$ cat config.mk
export PLATFORM = ihp-sg13g2
export DESIGN_NAME = muldiv_issue_flat
export DESIGN_NICKNAME = d
export VERILOG_FILES = /design/src/rtl/muldiv_pkg.sv /design/src/rtl/muldiv_issue_if.sv /design/src/rtl/muldiv_result_cache.sv /design/src/rtl/muldiv_issue.sv /design/src/flat_wrapper.sv
export SDC_FILE = /design/constraint.sdc
export NUM_CORES = 1
export LEC_CHECK = 0
export BUFFER_PORTS_ARGS = -buffer_cell sg13g2_buf_2
export CAP_MARGIN = 15
export CORE_UTILIZATION = 43
export CTS_CLUSTER_DIAMETER = 80
export DETAILED_ROUTE_END_ITERATION = 8
export PLACE_DENSITY_LB_ADDON = 0.25
export SLEW_MARGIN = 40
export SYNTH_ARGS = -nofsm -noshare
export SYNTH_HDL_FRONTEND = slang
export SYNTH_HIERARCHICAL = 1
export SYNTH_SLANG_ARGS = --single-unit
$ cat constraint.sdc
create_clock -name clk -period 1.1 [get_ports clk]
set_clock_uncertainty 0.15 [all_clocks]
set_input_delay 0.11 -clock clk [delete_from_list [all_inputs] [get_ports clk]]
set_output_delay 0.11 -clock clk [all_outputs]
set_load 0.01 [all_outputs]
$ cat src/rtl/muldiv_pkg.sv
// rtl/muldiv_pkg.sv - shared types and constants for the muldiv issue block
//
// Contents:
//   XLEN_DEFAULT   default operand/result width
//   WAIT_CNT_W     width of the post-issue wait counter
//   muldiv_op_t    RISC-V M-extension funct3 encoding
//   issue_state_t  issue FSM states
//   wait_load()    clamps the MIN_WAIT parameter into the counter's legal range
package muldiv_pkg;

  localparam int XLEN_DEFAULT = 32;
  localparam int MIN_WAIT_MAX = 4;
  localparam int WAIT_CNT_W   = 3;

  typedef enum logic [2:0] {
    MUL    = 3'd0,
    MULH   = 3'd1,
    MULHSU = 3'd2,
    MULHU  = 3'd3,
    DIV    = 3'd4,
    DIVU   = 3'd5,
    REM    = 3'd6,
    REMU   = 3'd7
  } muldiv_op_t;

  typedef enum logic [2:0] {
    S_IDLE  = 3'd0,
    S_ISSUE = 3'd1,
    S_WAIT  = 3'd2,
    S_RESP  = 3'd3,
    S_DRAIN = 3'd4
  } issue_state_t;

  // The divider/multiplier raises busy one cycle after the start pulse, so
  // at least one cycle must pass before busy is trusted; more than
  // MIN_WAIT_MAX is never needed.
  function automatic logic [WAIT_CNT_W-1:0] wait_load(input int min_wait);
    int clamped;
    clamped = min_wait;
    if (clamped < 1) clamped = 1;
    if (clamped > MIN_WAIT_MAX) clamped = MIN_WAIT_MAX;
    return WAIT_CNT_W'(clamped);
  endfunction

endpackage

$ cat src/rtl/muldiv_issue_if.sv
// rtl/muldiv_issue_if.sv - pipeline-side request/response channel of the muldiv issue block
//
// Signals:
//   req_valid/req_ready   request handshake (op, a, b)
//   req_op/req_a/req_b    operation and operands
//   resp_valid/resp_ready response handshake
//   resp_data             completed result
//   flush                 kill the current/pending operation
// Modports:
//   master  pipeline side (drives requests, consumes responses)
//   slave   muldiv_issue side
interface muldiv_issue_if #(
  parameter int XLEN = muldiv_pkg::XLEN_DEFAULT
) ();
  import muldiv_pkg::*;

  logic              req_valid;
  logic              req_ready;
  muldiv_op_t        req_op;
  logic [XLEN-1:0]   req_a;
  logic [XLEN-1:0]   req_b;
  logic              resp_valid;
  logic              resp_ready;
  logic [XLEN-1:0]   resp_data;
  logic              flush;

  modport master (
    output req_valid, req_op, req_a, req_b, resp_ready, flush,
    input  req_ready, resp_valid, resp_data
  );

  modport slave (
    input  req_valid, req_op, req_a, req_b, resp_ready, flush,
    output req_ready, resp_valid, resp_data
  );

endinterface

$ cat src/rtl/muldiv_result_cache.sv
// rtl/muldiv_result_cache.sv - single-entry result cache for muldiv_issue (MULDIV_RESULT_CACHE_EN)
//
// Ports:
//   clk, rst_n                     clock, async active-low reset (clears the tag)
//   invalidate                     drop the entry (any flush)
//   lookup_op/lookup_a/lookup_b    incoming request to compare against the tag
//   hit, hit_data                  tag match and the stored result
//   fill_en                        store a completed, non-flushed result
//   fill_op/fill_a/fill_b/fill_data tag and value to store
module muldiv_result_cache
  import muldiv_pkg::*;
#(
  parameter int XLEN = XLEN_DEFAULT
) (
  input  logic            clk,
  input  logic            rst_n,
  input  logic            invalidate,
  input  muldiv_op_t      lookup_op,
  input  logic [XLEN-1:0] lookup_a,
  input  logic [XLEN-1:0] lookup_b,
  output logic            hit,
  output logic [XLEN-1:0] hit_data,
  input  logic            fill_en,
  input  muldiv_op_t      fill_op,
  input  logic [XLEN-1:0] fill_a,
  input  logic [XLEN-1:0] fill_b,
  input  logic [XLEN-1:0] fill_data
);

  logic            tag_valid_q;
  muldiv_op_t      tag_op_q;
  logic [XLEN-1:0] tag_a_q;
  logic [XLEN-1:0] tag_b_q;
  logic [XLEN-1:0] data_q;

  always_ff @(posedge clk or negedge rst_n) begin
    if (!rst_n) begin
      tag_valid_q <= 1'b0;
      tag_op_q    <= MUL;
      tag_a_q     <= '0;
      tag_b_q     <= '0;
      data_q      <= '0;
    end else if (invalidate) begin
      // A flush may race a completion; the flushed result must never be
      // served, so invalidation wins over fill.
      tag_valid_q <= 1'b0;
    end else if (fill_en) begin
      tag_valid_q <= 1'b1;
      tag_op_q    <= fill_op;
      tag_a_q     <= fill_a;
      tag_b_q     <= fill_b;
      data_q      <= fill_data;
    end
  end

  assign hit      = tag_valid_q && (tag_op_q == lookup_op) &&
                    (tag_a_q == lookup_a) && (tag_b_q == lookup_b);
  assign hit_data = data_q;

endmodule

$ cat src/rtl/muldiv_issue.sv
// rtl/muldiv_issue.sv - initiator for one alu_muldiv: issue, wait on busy, hold response
//
// Ports:
//   clk, rst_n        clock, async active-low reset
//   pipe              muldiv_issue_if.slave: req_*/resp_*/flush from the pipeline
//   md_op             operation to alu_muldiv (stable from ISSUE until WAIT/DRAIN ends)
//   md_input_valid    one-cycle start pulse, high exactly in ISSUE
//   md_num1, md_num2  operands to alu_muldiv
//   md_result         result from alu_muldiv, captured when busy is low
//   md_busy           alu_muldiv busy
// Parameters:
//   XLEN      operand/result width
//   MIN_WAIT  cycles after the start pulse before md_busy is first sampled (1..4)
// Build option:
//   MULDIV_RESULT_CACHE_EN  adds a one-entry result cache; hits skip alu_muldiv
module muldiv_issue
  import muldiv_pkg::*;
#(
  parameter int XLEN     = XLEN_DEFAULT,
  parameter int MIN_WAIT = 1
) (
  input  logic              clk,
  input  logic              rst_n,
  muldiv_issue_if.slave     pipe,
  output muldiv_op_t        md_op,
  output logic              md_input_valid,
  output logic [XLEN-1:0]   md_num1,
  output logic [XLEN-1:0]   md_num2,
  input  logic [XLEN-1:0]   md_result,
  input  logic              md_busy
);

  localparam logic [WAIT_CNT_W-1:0] WAIT_LOAD = wait_load(MIN_WAIT);

  issue_state_t            state_q, state_d;
  logic [WAIT_CNT_W-1:0]   cnt_q, cnt_d;
  logic [XLEN-1:0]         resp_data_q;
  logic                    accept;
  logic                    capture;
  logic                    wait_over;
  logic                    cache_hit;
  logic [XLEN-1:0]         cache_data;

  // Flush blocks acceptance so a request racing a kill is retried later.
  assign accept = (state_q == S_IDLE) && pipe.req_valid && !pipe.flush;

  // The counter holds the cycles still to elapse including the current one,
  // so busy is first sampled MIN_WAIT cycles after the pulse cycle.
  assign wait_over = (cnt_q <= WAIT_CNT_W'(1)) && !md_busy;

`ifdef MULDIV_RESULT_CACHE_EN
  muldiv_result_cache #(
    .XLEN (XLEN)
  ) u_cache (
    .clk        (clk),
    .rst_n      (rst_n),
    .invalidate (pipe.flush),
    .lookup_op  (pipe.req_op),
    .lookup_a   (pipe.req_a),
    .lookup_b   (pipe.req_b),
    .hit        (cache_hit),
    .hit_data   (cache_data),
    .fill_en    (capture),
    .fill_op    (md_op),
    .fill_a     (md_num1),
    .fill_b     (md_num2),
    .fill_data  (md_result)
  );
`else
  assign cache_hit  = 1'b0;
  assign cache_data = '0;
`endif

  always_comb begin
    state_d = state_q;
    cnt_d   = cnt_q;
    capture = 1'b0;
    case (state_q)
      S_IDLE: begin
        if (accept) state_d = cache_hit ? S_RESP : S_ISSUE;
      end
      S_ISSUE: begin
        // The pulse is already on the wire this cycle; a flush here can
        // only turn the wait into a drain.
        cnt_d   = WAIT_LOAD;
        state_d = pipe.flush ? S_DRAIN : S_WAIT;
      end
      S_WAIT: begin
        if (cnt_q != '0) cnt_d = cnt_q - WAIT_CNT_W'(1);
        if (pipe.flush) begin
          state_d = S_DRAIN;
        end else if (wait_over) begin
          capture = 1'b1;
          state_d = S_RESP;
        end
      end
      S_DRAIN: begin
        // alu_muldiv cannot be aborted; let it finish and drop the result.
        if (cnt_q != '0) cnt_d = cnt_q - WAIT_CNT_W'(1);
        if (wait_over) state_d = S_IDLE;
      end
      S_RESP: begin
        if (pipe.flush || pipe.resp_ready) state_d = S_IDLE;
      end
      default: begin
        state_d = S_IDLE;
        cnt_d   = '0;
      end
    endcase
  end

  always_ff @(posedge clk or negedge rst_n) begin
    if (!rst_n) begin
      state_q     <= S_IDLE;
      cnt_q       <= '0;
      md_op       <= MUL;
      md_num1     <= '0;
      md_num2     <= '0;
      resp_data_q <= '0;
    end else begin
      state_q <= state_d;
      cnt_q   <= cnt_d;
      // Operands only move on a miss so alu_muldiv inputs stay untouched
      // while a cached result is being returned.
      if (accept && !cache_hit) begin
        md_op   <= pipe.req_op;
        md_num1 <= pipe.req_a;
        md_num2 <= pipe.req_b;
      end
      if (capture) begin
        resp_data_q <= md_result;
      end else if (accept && cache_hit) begin
        resp_data_q <= cache_data;
      end
    end
  end

  // Gate with rst_n: the state is already IDLE during reset, but the
  // pipeline must not see ready until reset is released.
  assign pipe.req_ready  = rst_n && (state_q == S_IDLE);
  assign pipe.resp_valid = (state_q == S_RESP);
  assign pipe.resp_data  = resp_data_q;
  assign md_input_valid  = (state_q == S_ISSUE);

endmodule

$ cat src/flat_wrapper.sv
// flat-port wrapper written by rule: the top's interface ports become plain ports
module muldiv_issue_flat import muldiv_pkg::*;
#(
  parameter int XLEN     = XLEN_DEFAULT,
  parameter int MIN_WAIT = 1
)
  (clk, rst_n, md_op, md_input_valid, md_num1, md_num2, md_result, md_busy, pipe_req_valid, pipe_req_op, pipe_req_a, pipe_req_b, pipe_resp_ready, pipe_flush, pipe_req_ready, pipe_resp_valid, pipe_resp_data);
  muldiv_issue_if #(.XLEN(XLEN)) pipe_i ();
  input  logic clk;
  input  logic rst_n;
  output muldiv_op_t md_op;
  output logic md_input_valid;
  output logic [XLEN-1:0] md_num1;
  output logic [XLEN-1:0] md_num2;
  input  logic [XLEN-1:0] md_result;
  input  logic md_busy;
  input wire logic [$bits(pipe_i.req_valid)-1:0] pipe_req_valid;
  input wire logic [$bits(pipe_i.req_op)-1:0] pipe_req_op;
  input wire logic [$bits(pipe_i.req_a)-1:0] pipe_req_a;
  input wire logic [$bits(pipe_i.req_b)-1:0] pipe_req_b;
  input wire logic [$bits(pipe_i.resp_ready)-1:0] pipe_resp_ready;
  input wire logic [$bits(pipe_i.flush)-1:0] pipe_flush;
  output wire logic [$bits(pipe_i.req_ready)-1:0] pipe_req_ready;
  output wire logic [$bits(pipe_i.resp_valid)-1:0] pipe_resp_valid;
  output wire logic [$bits(pipe_i.resp_data)-1:0] pipe_resp_data;
  assign pipe_i.req_valid = pipe_req_valid;
  assign pipe_i.req_op = pipe_req_op;
  assign pipe_i.req_a = pipe_req_a;
  assign pipe_i.req_b = pipe_req_b;
  assign pipe_i.resp_ready = pipe_resp_ready;
  assign pipe_i.flush = pipe_flush;
  assign pipe_req_ready = pipe_i.req_ready;
  assign pipe_resp_valid = pipe_i.resp_valid;
  assign pipe_resp_data = pipe_i.resp_data;
  muldiv_issue #(.XLEN(XLEN), .MIN_WAIT(MIN_WAIT)) u_core (.clk(clk), .rst_n(rst_n), .pipe(pipe_i), .md_op(md_op), .md_input_valid(md_input_valid), .md_num1(md_num1), .md_num2(md_num2), .md_result(md_result), .md_busy(md_busy));
endmodule
## Word level (Yosys, flattened, before mapping)

Index checks and enable logic that the tools add are counted.

| word-level totals | value |
|---|---|
| register bits | 105 |
| input port bits | 105 |

| cells by class | value |
|---|---|
| eq/ne operators | 9 |
| order comparisons | 1 |
| reduce and logical (&&, ||, !) cells | 13 |
| muxes and demuxes | 13 |
| $add $sub $neg | 1 |
| bitwise operators | 1 |

Operators with widths:

| operator | number |
|---|---|
| 32-bit 2-to-1 mux | 1 |
| 3-bit 2-to-1 mux | 7 |
| 3-bit one-hot mux with 5 select lines | 1 |
| 3-bit one-hot mux with 3 select lines | 1 |
| 2-bit by 1-bit inequality test with 1-bit output (second input constant) | 4 |
| 3-bit by 2-bit == test with 1-bit output (second input constant) | 2 |
| 1-bit logical AND | 4 |
| 4-bit AND reduction | 1 |
| 2-bit OR reduction | 2 |
| 3-bit by 1-bit == test with 1-bit output (second input constant) | 1 |
| 3-bit == test (second input constant) | 1 |
| 3-bit by 1-bit less-or-equal comparator with 1-bit output (second input constant) | 1 |
| 3-bit logical NOT | 1 |
| 1-bit 2-to-1 mux | 3 |
| 3-bit by 2-bit inequality test with 1-bit output (second input constant) | 1 |
| 3-bit nonzero test | 1 |
| 3-bit by 1-bit subtractor with 3-bit output (second input constant) | 1 |
| 1-bit logical NOT | 2 |
| 2-bit AND reduction | 1 |
| 1-bit logical OR | 1 |
| 1-bit inverter | 1 |

## Depth between registers and ports, before layout

| logic depth | value |
|---|---|
| word-level depth | 6 |
| gate-level depth with buffers | 6 |
| mapped depth without buffers | 3 |

## Worst setup path after synthesis

OpenSTA, ideal clock, no wires.

| timing path | value |
|---|---|
| path kind | flip-flop to flip-flop |
| start point | reg u_core.state_q[0] |
| end point | reg u_core.md_num1[14] |
| arrival | 0.880 ns |
| cell stages (with the launch flop) | 6 |
| clock period less this slack | 1.152 ns |
| path slack | -0.052 ns |
| data required time | 0.828 ns |
| cells stage by stage | dfrbpq_1 -> nand2b_1 -> nor4_2 -> buf_2 -> buf_4 -> mux2_1 |

| on the way | value |
|---|---|
| longest elaborated chain between the ends | 3 |

Ends and longest elaborated chain:

| element | line | text |
|---|---|---|
| from (decl) | muldiv_issue.sv:35 | `issue_state_t state_q, state_d;` |
| from (signal assigned) | muldiv_issue.sv:121 | `state_q <= state_d;` |
| 3-bit logical NOT | muldiv_issue.sv:45 | `assign accept = (state_q == S_IDLE) && pipe.req_valid && !pipe.flush;` |
| 1-bit logical AND (2 in a row) | muldiv_issue.sv:45 |  |
| to (signal assigned) | muldiv_issue.sv:127 | `md_num1 <= pipe.req_a;` |
| to (decl) | muldiv_issue.sv:27 | `output logic [XLEN-1:0] md_num1,` |

Every way passes these cells.
A chain may end at the register's enable or synchronous reset.

## Final worst setup path

| timing path | value |
|---|---|
| start point | reg u_core.state_q[0] |
| end point | reg u_core.resp_data_q[21] (netlist: u_core/pipe.resp_data[21]) |

| on the way | value |
|---|---|
| longest elaborated chain between the ends | 2 |

Ends and longest elaborated chain:

| element | line | text |
|---|---|---|
| 3-bit by 2-bit == test with 1-bit output | muldiv_issue.sv:78 | `case (state_q)` |
| 1-bit 2-to-1 mux | muldiv_issue.sv:78 |  |
| to (signal assigned) | muldiv_issue.sv:131 | `resp_data_q <= md_result;` |
| to (signal assigned) | muldiv_issue.sv:133 | `resp_data_q <= cache_data;` |
| to (decl) | muldiv_issue.sv:37 | `logic [XLEN-1:0] resp_data_q;` |

Every way passes these cells.

==> flow_summary.yaml <==
die:
  fp.dieArea_um2: 28100
  rows: 34
  dieWidth_um: 168
  tap_cells: 0
  core_area_um2: 17000
  initial_core_util_pct: 44.5
  io_pins: 207
  die_h_um: 168
job:
  cap_violations: 0
clock_tree:
  clk_latency_ns: 0.33
  cts_buffers: 17
  cts_max_level: 4
  cts_tree: "built"
  cts_sinks: 105
  cts.clk_slew.worst_paths_ns: 0.04
  clock_path_buffers: 2
  root_buffer: "buf_4"
critical_path:
  critical_path.slowest_cell: "dfrbpq_2"
  worstPathArrival_ns: 1.26
  critPathRequiredTime_ns: 1.17
  worstPathMaxFanout: 8
  critical-path-top-delay-family: "buffers and inverters"
  critPathKind: "reg2reg"
  worstSetupEndpointType: "flop"
  cp-start-kind: "flop"
  worstPathCellList: "buf_2, nor4_2, nand3_1, buf_8, buf_16, mux2_1"
  cp_num_buf_inv: 3
  cp_slowest_stage_delay_ns: 0.20
synthesis:
  syn-cell-area_um2: 7550
  synth_area_per_cell_um2: 29.0
  synthFlopType: "dfrbpq_1"
  syn_inst: 260
  yosysWarnings: 4
  syn-num-nets: 365
  synth-seq-cells: 105
  yosys.cell_types.count: 24
  synth_top_area_share_pct: 68.1
  synth_area_leaders: "dfrbpq_1 68%, mux2_1 24%, buf_4 0.96%"
  ys_seq_area_share_pct: 68.1
  synth_area_leader_cell: "dfrbpq_1"
cells_and_area:
  antennaDiodeCount: 0
  drive_gt1_share_pct: 42.2
  nNetsFinal: 756
  areaGrowthSynthToFinish_pct: 70.8
  stdcell_count: 656
global_routing:
  grt_max_degree: 17
  grt_pass1_vias: 3722
  grt_pass1_wl_um: 29000
  gr-usage-all-layers_pct: 9.37
  antenna_found_initial: 0
  grt_overflow: 0
sta:
  maxSlewViolCount: 0
  period_minus_slack_ns: 1.20
  timing.hold.ws_ns: 0.0404
  period_share_pct: 109
  setup_slack_ns: -0.0955
  drv_fanout: 1
  finalHoldViolCount: 0
  max_slew_margin_pct: 91.1
  setup_viol: 103
  fmax_ghz: 0.836
  tightestPinTransition_ns: 0.223
  rsz0062_at_grt: "yes"
worst_hold_path:
  hold_class: "in2async"
power:
  vdd_ir_drop_max_uv: 9220
  p_int_uw: 11800
  combinationalPowerShare_pct: 32.3
  switchingPower_uw: 3400
  swShare_pct: 22.4
  clockPowerShare_pct: 13.4
  p_per_area_nw_per_um2: 1180
  p_leak_uw: 0.415
  seqPwrFrac_pct: 54.3
drt:
  viasPerCell: 5.38
  wl_per_cell_um: 30.5
  dr_total_vias: 3531
  routed-wl-metal3_um: 7360
  dr.pass1.iters: 4
  drc: 0
  totalWireLength_um: 20000
  wirelength_metal2_um: 12400
  ant_nets: 0
  dr.first_iter.drc_count: 120
  wl_metal4_um: 215
place:
  dp_cells: 508
  pre_cts_ws_ns: -0.133
  io_buffers: 206
  hpwlAfterDp_um: 13400
  routabilityCongestion: 0.553
status:
  failed_checks: "fanout limit, setup timing"
  outcome: "complete, but fails checks"
==> final cells by class <==
type                            count  area, um^2
Clock buffer                       17         392
Clock inverter                      7        38.1
Fill cell                         597        4070
Inverter                            5        50.8
Multi-Input combinational cell    136        2220
Sequential cell                   105        5150
Timing Repair Buffer              386        5050
==> metrics by stage <==
step	utilization [%]	setup TNS, ns	power, uW	cell area (um^2)
detailed placement	58.1	-8.42	12200	9850
global route	76.0	-14.32	15800	12900
CTS	74.4	-6.94	15000	12600
floorplan	-	-1.05	10100	7570
finish	76.0	-6.99	15200	12900
global placement	58.1	-3.39	12100	9850
==> power groups by stage <==
stage | Clock (uW) | Sequential, uW | Combinational [uW]
after floorplan | 0 | 8520 | 1540
final | 2030 | 8260 | 4910
after global routing | 2210 | 8410 | 5200
after detailed placement | 0 | 8280 | 3900
after global placement | 0 | 8240 | 3860
after CTS | 2070 | 8240 | 4700
==> registers in the layout, summed over array words and instances (netlist names) <==
name	cells
u_core/md_num2	32
u_core/md_num1	32
u_core/cnt_q	3
u_core/state_q	3
u_core/pipe.resp_data	32
u_core/md_op	3
==> cells in the mapped netlist, types with 3 or more instances <==
cell type,number
o21ai_1,4
dfrbpq_1,105
buf_8,3
nor4_1,3
mux2_1,99
nand3_1,3
buf_1,5
buf_4,5
a221oi_1,3
nor3_1,5
nand2b_1,3
inv_1,5
==> timing repair <==
item                                    4_1_cts  5_1_grt
endpoints found under the hold margin       111        0
hold buffers                                104        0
gates resized for setup                      56       20
pin swaps                                     5        5
cloned                                        0        0
endpoints found under the setup margin      100      105
setup buffers                                17        4
==> per-layer routing <==
layer	vias to the layer above	share of wire, %	track usage (%)
Metal5	-	0	0
Metal4	0	1.1	0
Metal3	54	37	12.1
Metal2	1672	62	27.3
Metal1	1805	-	-
==> cell families (layout without fill, tap and decap cells) <==
kind of cell,Yosys count,count (layout),share of synthesized area [%]
flip-flops,105,105,68.1
multiplexers,99,99,23.8
AND/OR/NAND/NOR,26,26,3.46
buffers and inverters,19,415,2.86
AO/OA/AOI/OAI,9,9,1.39
XOR/XNOR,2,2,0.384
==> cell usage in the layout, fill, tap and decap left out, types with 4 or more instances in the layout <==
cell	count
nor3_1	4
dfrbpq_1	103
buf_16	16
mux2_1	99
inv_1	9
buf_1	32
dlygate4sd3_1	104
o21ai_1	4
buf_2	215
buf_8	34
==> final timing paths <==
kind                                                         endpoint  cells after the start  slack [ns]                            startpoint
max in group asynchronous              u_core/md_num2[18]$_DFFE_PN0P_                      4        0.11                                 rst_n
worst max-delay path            u_core/pipe.resp_data[21]$_DFFE_PN0P_                      6        -0.1         u_core/state_q[0]$_DFFE_PN0P_
worst max register to register  u_core/pipe.resp_data[21]$_DFFE_PN0P_                      6        -0.1         u_core/state_q[0]$_DFFE_PN0P_
min in group clk                       u_core/md_num1[20]$_DFFE_PN0P_                      6        0.13                            pipe_flush
worst min-delay path                    u_core/state_q[2]$_DFFE_PN0P_                      2        0.04                                 rst_n
worst min register to register   u_core/pipe.resp_data[2]$_DFFE_PN0P_                      1        0.17  u_core/pipe.resp_data[2]$_DFFE_PN0P_
Power figures use the tool's default switching activity.
